--- src/rtl/seq_shifter.sv ---
`default_nettype none
// ============================================================================
// Module   : seq_shifter
// Function : Iterative shifter with valid/ready handshakes. It shifts STEP bit
//            positions per cycle. Define SEQ_SHIFTER_ROTATE_EN to enable the
//            ROL/ROR opcodes.
// Revision : 1.0 - initial release
// ============================================================================
module seq_shifter #(
    parameter int   WIDTH = 16,
    parameter int   STEP  = 1,
    localparam int  AMT_W = $clog2(WIDTH)
) (
    input  logic             clk,
    input  logic             reset,
    input  logic             in_valid,
    output logic             in_ready,
    input  logic [3:0]       op,
    input  logic [WIDTH-1:0] src_a,
    input  logic [WIDTH-1:0] src_b,
    input  logic [AMT_W-1:0] imm_amt,
    output logic             out_valid,
    input  logic             out_ready,
    output logic [WIDTH-1:0] result,
    output logic             busy
);

    // One extra bit so the counter can also represent STEP == WIDTH.
    localparam int CNT_W = AMT_W + 1;
    localparam logic [CNT_W-1:0] c_step  = CNT_W'(STEP);
    localparam logic [CNT_W-1:0] c_half  = CNT_W'(WIDTH / 2);
`ifdef SEQ_SHIFTER_ROTATE_EN
    localparam logic [CNT_W-1:0] c_width = CNT_W'(WIDTH);
`endif

    typedef enum logic [1:0] {
        ST_IDLE  = 2'd0,
        ST_SHIFT = 2'd1,
        ST_DONE  = 2'd2
    } state_t;

    typedef enum logic [2:0] {
        MD_SHL = 3'd0,
        MD_SHR = 3'd1,
        MD_SRA = 3'd2,
        MD_ROL = 3'd3,
        MD_ROR = 3'd4
    } mode_t;

    state_t           r_state_q,  w_state_d;
    mode_t            r_mode_q,   w_mode_d;
    logic [WIDTH-1:0] r_data_q,   w_data_d;
    logic [WIDTH-1:0] r_result_q, w_result_d;
    logic [CNT_W-1:0] r_rem_q,    w_rem_d;
    logic [CNT_W-1:0] w_step;
    logic [WIDTH-1:0] w_shifted;

    assign w_step = (r_rem_q >= c_step) ? c_step : r_rem_q;

`ifdef SEQ_SHIFTER_ROTATE_EN
    logic [CNT_W-1:0] w_back;
    assign w_back = c_width - w_step;
`endif

    always_comb begin
        w_shifted = r_data_q;
        case (r_mode_q)
            MD_SHL:  w_shifted = r_data_q << w_step;
            MD_SHR:  w_shifted = r_data_q >> w_step;
            MD_SRA:  w_shifted = $unsigned($signed(r_data_q) >>> w_step);
`ifdef SEQ_SHIFTER_ROTATE_EN
            MD_ROL:  w_shifted = (r_data_q << w_step) | (r_data_q >> w_back);
            MD_ROR:  w_shifted = (r_data_q >> w_step) | (r_data_q << w_back);
`endif
            default: w_shifted = r_data_q;
        endcase
    end

    always_comb begin
        w_state_d  = r_state_q;
        w_mode_d   = r_mode_q;
        w_data_d   = r_data_q;
        w_result_d = r_result_q;
        w_rem_d    = r_rem_q;
        case (r_state_q)
            ST_IDLE: begin
                if (in_valid) begin
                    w_data_d = src_a;
                    w_mode_d = MD_SHL;
                    w_rem_d  = {1'b0, imm_amt};
                    case (op)
                        4'h0: w_mode_d = MD_SHL;
                        4'h1: w_mode_d = MD_SHR;
                        4'h2: w_mode_d = MD_SRA;
                        4'h4: begin
                            w_mode_d = src_b[AMT_W] ? MD_SHR : MD_SHL;
                            w_rem_d  = {1'b0, src_b[AMT_W-1:0]};
                        end
                        4'hF: begin
                            // LUI walks src_b up through the normal shift path.
                            w_data_d = src_b;
                            w_rem_d  = c_half;
                        end
`ifdef SEQ_SHIFTER_ROTATE_EN
                        4'h8: w_mode_d = MD_ROL;
                        4'h9: w_mode_d = MD_ROR;
`endif
                        default: w_rem_d = '0;
                    endcase
                    if (w_rem_d == '0) begin
                        w_state_d  = ST_DONE;
                        w_result_d = w_data_d;
                    end else begin
                        w_state_d  = ST_SHIFT;
                    end
                end
            end
            ST_SHIFT: begin
                w_data_d = w_shifted;
                w_rem_d  = r_rem_q - w_step;
                if (w_rem_d == '0) begin
                    w_state_d  = ST_DONE;
                    w_result_d = w_shifted;
                end
            end
            ST_DONE: begin
                if (out_ready) begin
                    w_state_d = ST_IDLE;
                end
            end
            default: w_state_d = ST_IDLE;
        endcase
    end

    always_ff @(posedge clk) begin
        if (reset) begin
            r_state_q  <= ST_IDLE;
            r_mode_q   <= MD_SHL;
            r_data_q   <= '0;
            r_result_q <= '0;
            r_rem_q    <= '0;
        end else begin
            r_state_q  <= w_state_d;
            r_mode_q   <= w_mode_d;
            r_data_q   <= w_data_d;
            r_result_q <= w_result_d;
            r_rem_q    <= w_rem_d;
        end
    end

    assign in_ready  = (r_state_q == ST_IDLE) && !reset;
    assign out_valid = (r_state_q == ST_DONE);
    assign busy      = (r_state_q == ST_SHIFT) || (r_state_q == ST_DONE);
    assign result    = r_result_q;

endmodule
`default_nettype wire
--- config.mk ---
export PLATFORM = ihp-sg13g2
export DESIGN_NAME = seq_shifter
export DESIGN_NICKNAME = d
export VERILOG_FILES = /design/src/rtl/seq_shifter.sv
export SDC_FILE = /design/constraint.sdc
export NUM_CORES = 1
export LEC_CHECK = 0
export ABC_AREA = 1
export BUFFER_PORTS_ARGS = -buffer_cell sg13g2_buf_1
export CORE_MARGIN = 25
export CORE_UTILIZATION = 56
export DETAILED_ROUTE_END_ITERATION = 10
export GPL_TIMING_DRIVEN = 0
export PLACE_DENSITY = 0.88
export SYNTH_ARGS = -nofsm -noshare
export SYNTH_HDL_FRONTEND = slang
export SYNTH_SLANG_ARGS = --single-unit
--- constraint.sdc ---
create_clock -name clk -period 1.7 [get_ports clk]
set_clock_uncertainty 0.2 [all_clocks]
set_input_delay 0.085 -clock clk [delete_from_list [all_inputs] [get_ports clk]]
set_output_delay 0.085 -clock clk [all_outputs]
set_load 0.005 [all_outputs]
==> flow_summary.yaml, run 1 <==
global_routing:
  grt_pass1_wl_um: 20600
  overflow: 0
  grt_pass1_vias: 3204
  grt_antenna_before_repair: 0
  grt_usage_pct: 8.62
  grt_max_degree: 9
synth:
  post-synth-top-area-fraction_pct: 39.4
  syn_area_um2: 5090
  yosysUniqueCellTypes: 26
  yosysMostFrequentCell: "nand2_1"
  avgSynthCellArea_um2: 12.3
  yosysWarnings: 1
  synth_area_leader_cell: "dfrbpq_1"
  synth-compound-area-share_pct: 15.9
  synth_mux_area_share_pct: 0
  seq_area_frac_synth_pct: 39.4
  synth_area_leaders: "dfrbpq_1 (39%), nand2_1 (13%), a21oi_1 (9.8%), nand3_1 (8.0%), nor2_1 (6.8%)"
  synth_comb_area_leader: "simple AND/OR/NAND/NOR gates"
  ys_ff_latch: 41
  synth_cells: 413
  ys.flop_type: "dfrbpq_1"
  synthXorXnorAreaFrac_pct: 0.285
  yosys.area_share.simple_pct: 37.2
  ys_top_cells_by_count: "nand2_1 (89), a21oi_1 (55), nor2_1 (48)"
setup_path:
  crit_family: "buffers and inverters"
  critPathBufInv: 6
  endpoint_kind: "register"
  crit_fanout: 8
  cp_data_arrival_time_ns: 1.50
  cp_slowest_cell: "dlygate4sd3_1"
  critPathMaxStageDelay_ns: 0.35
  cp-start-kind: "primary input"
  critical_path_class: "in -> reg"
  path_cells: "dlygate4sd3_1 > buf_1 > inv_1 > o21ai_1 > nor2_1 > nand2_1 > nand2_2 > buf_2 > nand2_2 > buf_8 > buf_2 > nand2b_2 > nor2b_1"
  cp.required_ns: 1.59
  r2r_slack_ns: 0.10
worst_hold_path:
  hold_class: "in -> reg"
sta:
  setup_viol: 0
  timing.hold.ws_ns: -0.00281
  slew_violations: 0
  drv_fanout: 0
  relSlewSlack_pct: 91.4
  worst-slew-pin-transition_ns: 0.216
  worst_slack_ns: 0.0909
  final-hold-violation-count: 1
  fmax_ghz: 0.621
  min_period_over_period_pct: 94.7
  fin_crit_ns: 1.61
status:
  status: "complete, but fails checks"
  violations: "negative hold slack"
die:
  initial_core_util_pct: 59.4
  taps: 0
  die_y_um: 145
  ios: 63
  die_area_um2: 21100
  core_um2: 8580
  dieWidth_um: 145
  rows: 24
layout:
  area_growth_pct: 29.2
  final_layout_size_suffix_gt1_share_pct: 9.19
  layout.nets: 616
  antenna_cells: 0
  fin_cells: 577
drt:
  drt_wl_total_um: 13500
  wl_per_cell_um: 23.4
  vias: 3314
  drt_pass1_iterations: 4
  drtAntennaViolNets: 0
  route.metal4.wl_um: 1130
  metal2Wirelength_um: 6680
  via_per_inst: 5.74
  drc_errors: 0
  drt_iter0_markers: 252
  wl_metal3_um: 5650
clocking:
  numCtsBuffers: 9
  cts_root_buffer: "buf_4"
  path_clk_slew_ns: 0.05
  cts_tree: "built"
  clock_sinks: 41
  worstSkewPairLatency_ns: 0.23
  cts_max_level: 3
  clk_path_buf_depth: 2
power:
  pwr-share-comb_pct: 34.2
  internal_power_mw: 2.24
  p_sw_mw: 0.992
  vdd_ir_drop_max_mv: 7.53
  clkPwrFrac_pct: 14.0
  p_per_area_nw_per_um2: 492
  netSwitchingFraction_pct: 30.7
  leakage_nw: 161
  power.total_mw: 3.24
  seq_power_share_pct: 51.8
placement:
  dp_hpwl_um: 10700
  io_buffers: 61
  dpl.cell_count: 538
  place_ws_ns: -0.164
  gp_congestion: 0.490
job:
  maxCapViolCount: 0
-- through the flow --
stage / TNS [ns] / util, % / area [µm²]
finish: 0 / 76.7 / 6580
global route: -0.00987 / 76.7 / 6580
CTS: 0 / 75.7 / 6500
detailed placement: -1.75 / 69.9 / 6000
global placement: 0 / 67.9 / 5830
floorplan: 0 / - / 5380
-- path summary, 6_finish.rpt --
kind                           start                        to  cells after the start
min                         src_a[0]  r_data_q[0]$_SDFFE_PP0P_                      5
max                       imm_amt[0]    result[3]$_SDFFE_PP0P_                     13
min reg2reg  result[13]$_SDFFE_PP0P_   result[13]$_SDFFE_PP0P_                      2
max reg2reg  r_rem_q[2]$_SDFFE_PP0P_   result[12]$_SDFFE_PP0P_                     12
-- power groups by stage --
stage | sequential, mW | clock (mW) | combinational, mW
floorplan | 1.66 | 0 | 0.654
global placement | 1.67 | 0 | 0.904
detailed placement | 1.68 | 0 | 0.990
CTS | 1.67 | 0.460 | 1.05
global route | 1.69 | 0.504 | 1.22
finish | 1.68 | 0.452 | 1.11
-- tightest hold or removal path: stages --
cell,delay (ns)
buf_1,0.05
nand2_1,0.04
nand3_1,0.10
nand2_2,0.06
a21oi_1,0.06
-- cell families after synthesis --
family	Yosys count
other cells	1
simple gates	231
buf+inv	51
xor+xnor	1
compound gates	88
flops	41
-- metal layers --
metal | global-route usage (%) | share of wire, %
Metal2 | 22.0 | 49
Metal3 | 13.0 | 42
Metal4 | 0.533 | 8.3
Metal5 | 0 | 0.24
-- sequential cells by signal, summed over array words and instances (netlist names) --
| name | flops |
|---|---|
| r_data_q | 16 |
| result | 16 |
| r_rem_q | 5 |
| r_mode_q | 2 |
| r_state_q | 2 |
-- repair_timing --
item | CTS | global route
endpoints found under the setup margin | 14 | 20
setup buffers | 1 | 3
endpoints found under the hold margin | 13 | 0
gates resized for setup | 6 | 19
pin swaps | 0 | 3
hold buffers | 19 | 0
-- cells in the final DEF, fill, tap and decap left out, types with 3 or more instances in the layout --
cell type,n
nand2_1,86
dfrbpq_2,5
buf_4,15
nor2b_1,21
buf_2,9
buf_1,95
nand2b_2,4
a21oi_1,55
inv_1,33
nand2b_1,8
nand2_2,7
nor3_1,3
nor2_2,9
nor2_1,45
tiehi,41
dfrbpq_1,36
o21ai_1,30
nand3_1,45
dlygate4sd3_1,19
-- area by class of cell --
type / count / area [µm²]
clock buffer: 9 / 131
inverter: 29 / 167
multi-input combinational: 320 / 2740
buffer: 22 / 192
clock inverter: 7 / 38.1
tie: 41 / 298
sequential: 41 / 2020
timing repair buffer: 108 / 1000
fill: 411 / 2000
(Power assumes the default switching activity.)
==> inputs of run 2 (changes only) <==
- CORE_MARGIN: 25 -> unset
==> flow_summary.yaml, run 2 (same netlist as run 1, synthesis figures left out) <==
setup_path:
  cp-start-kind: "register"
  critPathMaxStageDelay_ns: 0.37
  critPathBufInv: 4
  cp_slowest_cell: "dlygate4sd3_1"
  critical_path_class: "reg -> reg"
  cp.required_ns: 1.61
  endpoint_kind: "register"
  crit_family: "buffers and inverters"
  cp_data_arrival_time_ns: 1.54
  crit_fanout: 5
  path_cells: "inv_1 > nor2_2 > inv_1 > buf_2 > nand3_1 > dlygate4sd3_1 > nand2_1 > nand3_1 > nand2_1 > nor2_1"
sta:
  fin_crit_ns: 1.64
  relSlewSlack_pct: 90.8
  worst-slew-pin-transition_ns: 0.230
  timing.hold.ws_ns: 0.0108
  final-hold-violation-count: 0
  min_period_over_period_pct: 96.3
  setup_viol: 0
  fmax_ghz: 0.611
  slew_violations: 0
  drv_fanout: 0
  worst_slack_ns: 0.0630
layout:
  area_growth_pct: 30.1
  antenna_cells: 0
  num-fill-cells: 391
  fin_cells: 578
  final_layout_size_suffix_gt1_share_pct: 10.2
  layout.nets: 617
  mostFrequentLayoutCells: "buf_1 (91), nand2_1 (86), a21oi_1 (55), nand3_1 (45), nor2_1 (43)"
  final_common_cell: "buf_1"
power:
  leakage_nw: 166
  power.total_mw: 3.27
  p_per_area_nw_per_um2: 494
  vdd_ir_drop_max_mv: 5.60
clocking:
  clk_path_buf_depth: 2
  clock_sinks: 41
  worstSkewPairLatency_ns: 0.24
  cts_tree: "built"
  path_clk_slew_ns: 0.05
  cts_root_buffer: "buf_4"
  cts_max_level: 3
  numCtsBuffers: 9
drt:
  vias: 3529
  drt_wl_total_um: 13900
  drt_iter0_markers: 280
  wl_metal3_um: 5590
  wl_per_cell_um: 24.0
  drt_pass1_iterations: 4
  drtAntennaViolNets: 0
  via_per_inst: 6.11
  route.metal4.wl_um: 1570
  metal2Wirelength_um: 6640
  drc_errors: 0
global_routing:
  grt_pass1_wl_um: 21000
  overflow: 0
  grt_usage_pct: 11.0
  grt_max_degree: 9
  grt_pass1_vias: 3224
  grt_antenna_before_repair: 0
status:
  status: "finished, final reports clean"
placement:
  dp_hpwl_um: 10400
  io_buffers: 61
  gp_congestion: 0.481
  dpl.cell_count: 538
  place_ws_ns: -0.147
die:
  core_um2: 8620
  initial_core_util_pct: 59.1
  taps: 0
  die_area_um2: 17000
  rows: 24
  ios: 63
  die_y_um: 130
  dieWidth_um: 130
worst_hold_path:
  hold_class: "in -> reg"
job:
  maxCapViolCount: 0
-- run 2: cell count changes in the layout (fill, tap and decap cells not counted), moves of 2 or more --
| cell | before | now |
|---|---|---|
| nor2_1 | 45 | 43 |
| nor2_2 | 9 | 11 |
| buf_2 | 9 | 12 |
| dlygate4sd3_1 | 19 | 21 |
| buf_1 | 95 | 91 |
-- run 2: worst paths after layout --
| path | start | to | slack [ns] | cells after the start |
|---|---|---|---|---|
| hold / removal | src_a[5] | r_data_q[5]$_SDFFE_PP0P_ | 0.01 | 5 |
| setup / recovery | r_state_q[0]$_SDFFE_PP0P_ | result[7]$_SDFFE_PP0P_ | 0.06 | 10 |
| setup reg to reg | r_state_q[0]$_SDFFE_PP0P_ | result[7]$_SDFFE_PP0P_ | 0.06 | 10 |
| hold reg to reg | result[14]$_SDFFE_PP0P_ | result[14]$_SDFFE_PP0P_ | 0.10 | 2 |
-- run 2: metrics by stage --
stage / TNS (ns) / util (%) / area, µm²
3_5_place_dp: -1.47 / 69.6 / 6000
5_1_grt: -0.0428 / 76.8 / 6620
3_3_place_gp: 0 / 67.6 / 5830
2_1_floorplan: 0 / - / 5380
4_1_cts: 0 / 75.8 / 6540
6_report: 0 / 76.8 / 6620
-- run 2: timing repair --
item,in CTS,in global routing
endpoints found under the hold margin,17,0
hold buffers,21,0
cloned,0,0
pin swaps,1,1
endpoints found under the setup margin,14,22
resized for setup,7,24
setup buffers,1,2
-- run 2: routing by layer --
metal | up-vias | part of all wire [%] | track usage [%]
Metal4 | 10 | 11 | 0.959
Metal5 | - | 0.35 | 0
Metal2 | 1567 | 48 | 29.8
Metal1 | 1659 | - | -
Metal3 | 293 | 40 | 15.3
-- run 2: where the power goes --
| part | internal (mW) | switching, mW |
|---|---|---|
| sequential | 1.58 | 0.0997 |
| clock | 0.207 | 0.255 |
| combinational | 0.470 | 0.666 |
-- run 2: area by class of cell --
cell class / count / area (µm²) / area share (%)
multi-input combinational: 320 / 2750 / 41.5
sequential: 41 / 2020 / 30.5
timing repair buffer: 109 / 1030 / 15.5
tie: 41 / 298 / 4.49
buffer: 22 / 198 / 2.99
inverter: 29 / 167 / 2.52
clock buffer: 9 / 131 / 1.97
clock inverter: 7 / 38.1 / 0.575
-- run 2: worst min-delay path, stage by stage --
cell	delay (ns)
buf_1	0.05
nand2_1	0.05
nand3_1	0.08
nand2_1	0.09
a21oi_1	0.07
==> inputs of run 3 (changes only) <==
- CORE_ASPECT_RATIO: unset -> 0.5
==> flow_summary.yaml, run 3 (same netlist as run 1, synthesis figures left out) <==
status:
  status: "finished, final reports clean"
setup_path:
  cp-start-kind: "register"
  endpoint_kind: "register"
  crit_fanout: 8
  cp.required_ns: 1.62
  cp_data_arrival_time_ns: 1.53
  critical_path_class: "reg -> reg"
sta:
  finalSetupTns_ns: 0
  relSlewSlack_pct: 90.1
  fmax_ghz: 0.620
  rsz0062_at_grt: "no"
  slew_violations: 0
  fin_crit_ns: 1.61
  drv_fanout: 0
  final-hold-violation-count: 0
  min_period_over_period_pct: 94.9
  setup_viol: 0
  worst-slew-pin-transition_ns: 0.248
drt:
  route.metal4.wl_um: 1450
  vias: 3449
  drtAntennaViolNets: 0
  drt_pass1_iterations: 5
  highest_layer: "Metal5"
  via_per_inst: 5.83
  metal2Wirelength_um: 6580
  drt_iter0_markers: 411
  drt_wl_total_um: 14100
  wl_metal3_um: 5830
  drc_errors: 0
  wl_per_cell_um: 23.8
global_routing:
  grt_antenna_before_repair: 0
  overflow: 0
  grt_usage_pct: 11.3
  grt_max_degree: 9
  grt_pass1_vias: 3397
  grt_pass1_wl_um: 22100
layout:
  final_layout_size_suffix_gt1_share_pct: 8.78
  post-route-cell-area_um2: 6810
  final_common_cell: "buf_1"
  layout.nets: 631
  mostFrequentLayoutCells: "buf_1 (98), nand2_1 (88), a21oi_1 (54), nor2_1 (45), nand3_1 (45)"
  num-fill-cells: 347
  antenna_cells: 0
  area_growth_pct: 33.7
power:
  pwr-share-comb_pct: 35.1
  leakage_nw: 165
  internal_power_mw: 2.26
  netSwitchingFraction_pct: 31.2
  p_per_area_nw_per_um2: 482
  clkPwrFrac_pct: 14.0
  seq_power_share_pct: 50.9
  vdd_ir_drop_max_mv: 5.29
  p_sw_mw: 1.02
placement:
  placed_area_um2: 6000
  io_buffers: 61
  gp_congestion: 0.491
  dp_hpwl_um: 9990
job:
  maxCapViolCount: 0
clocking:
  cts_max_level: 3
  worstSkewPairLatency_ns: 0.24
  clk_path_buf_depth: 2
  numCtsBuffers: 9
  clock_sinks: 41
  cts_tree: "built"
  path_clk_slew_ns: 0.05
  cts_root_buffer: "buf_4"
die:
  core_um2: 8640
  ios: 63
  initial_core_util_pct: 59.0
  die_area_um2: 17400
  dieWidth_um: 170
  taps: 0
  rows: 17
  die_y_um: 102
worst_hold_path:
  hold_class: "in -> reg"
[run 3: cell types whose count changed in the layout (fill, tap and decap cells not counted), moves of 2 or more]
cell           before  now
buf_1              91   98
buf_2              12    8
nor2_2             11    9
nor2_1             43   45
nand2_2             7    5
dlygate4sd3_1      21   32
nand2_1            86   88
[run 3: area by class of cell]
cell class                      instances  area [µm²]  area share, %
Timing Repair Buffer                  123        1220           18.0
Inverter                               29         169           2.48
Multi-Input combinational cell        320        2740           40.3
Tie cell                               41         298           4.37
Sequential cell                        41        2020           29.6
Clock inverter                          7        38.1          0.560
Clock buffer                            9         131           1.92
Buffer                                 22         192           2.82
[run 3: per-stage QoR]
| stage | setup WS [ns] | power (mW) | hold slack (ns) | instances | util (%) |
|---|---|---|---|---|---|
| final | 0.0869 | 3.28 | 0.0141 | 592 | 78.8 |
| after global routing | 0.00494 | 3.46 | 0.0217 | 592 | 78.8 |
| after CTS | 0.00569 | 3.18 | 0.00909 | 587 | 77.8 |
| after detailed placement | -0.262 | 2.67 | 0.0212 | 538 | 69.5 |
| after global placement | 0.0797 | 2.58 | 0.0748 | 514 | 67.5 |
| after floorplan | 0.363 | 2.31 | -0.00327 | 453 | - |
[run 3: timing repair]
| action | in CTS | in global routing |
|---|---|---|
| setup buffers | 1 | 5 |
| endpoints found under the hold margin | 22 | 0 |
| hold buffers | 32 | 0 |
| cloned | 0 | 0 |
| pin swaps | 1 | 3 |
| setup endpoints to repair | 14 | 26 |
| gates resized for setup | 6 | 18 |
[run 3: power groups by stage]
stage | Clock [mW] | Sequential, mW | Combinational [mW]
global route | 0.510 | 1.69 | 1.27
finish | 0.459 | 1.67 | 1.15
detailed placement | 0 | 1.68 | 0.986
CTS | 0.463 | 1.66 | 1.06
global placement | 0 | 1.68 | 0.901
floorplan | 0 | 1.66 | 0.654
[run 3: final timing paths]
path,endpoint,start,slack [ns],cells after the start
setup / recovery,result[2]$_SDFFE_PP0P_,r_rem_q[0]$_SDFFE_PP0P_,0.09,12
hold / removal,r_data_q[1]$_SDFFE_PP0P_,src_b[1],0.01,5
setup reg to reg,result[2]$_SDFFE_PP0P_,r_rem_q[0]$_SDFFE_PP0P_,0.09,12
hold reg to reg,result[15]$_SDFFE_PP0P_,result[15]$_SDFFE_PP0P_,0.09,2
[run 3: critical path, cell delays in order (launching register included)]
cell and delay, ns:
dfrbpq_1 0.23, inv_1 0.05, nand3_1 0.04, buf_2 0.10, buf_4 0.13, buf_1 0.12
buf_4 0.13, nand2_1 0.07, nor2_1 0.07, nor2b_1 0.06, a22oi_1 0.15, nor2_2 0.09
nor2_1 0.06
[run 3: layer usage]
layer | track usage [%] | vias up
Metal1 | - | 1688
Metal4 | 1.39 | 19
Metal5 | 0.555 | -
Metal3 | 17.1 | 241
Metal2 | 27.3 | 1501
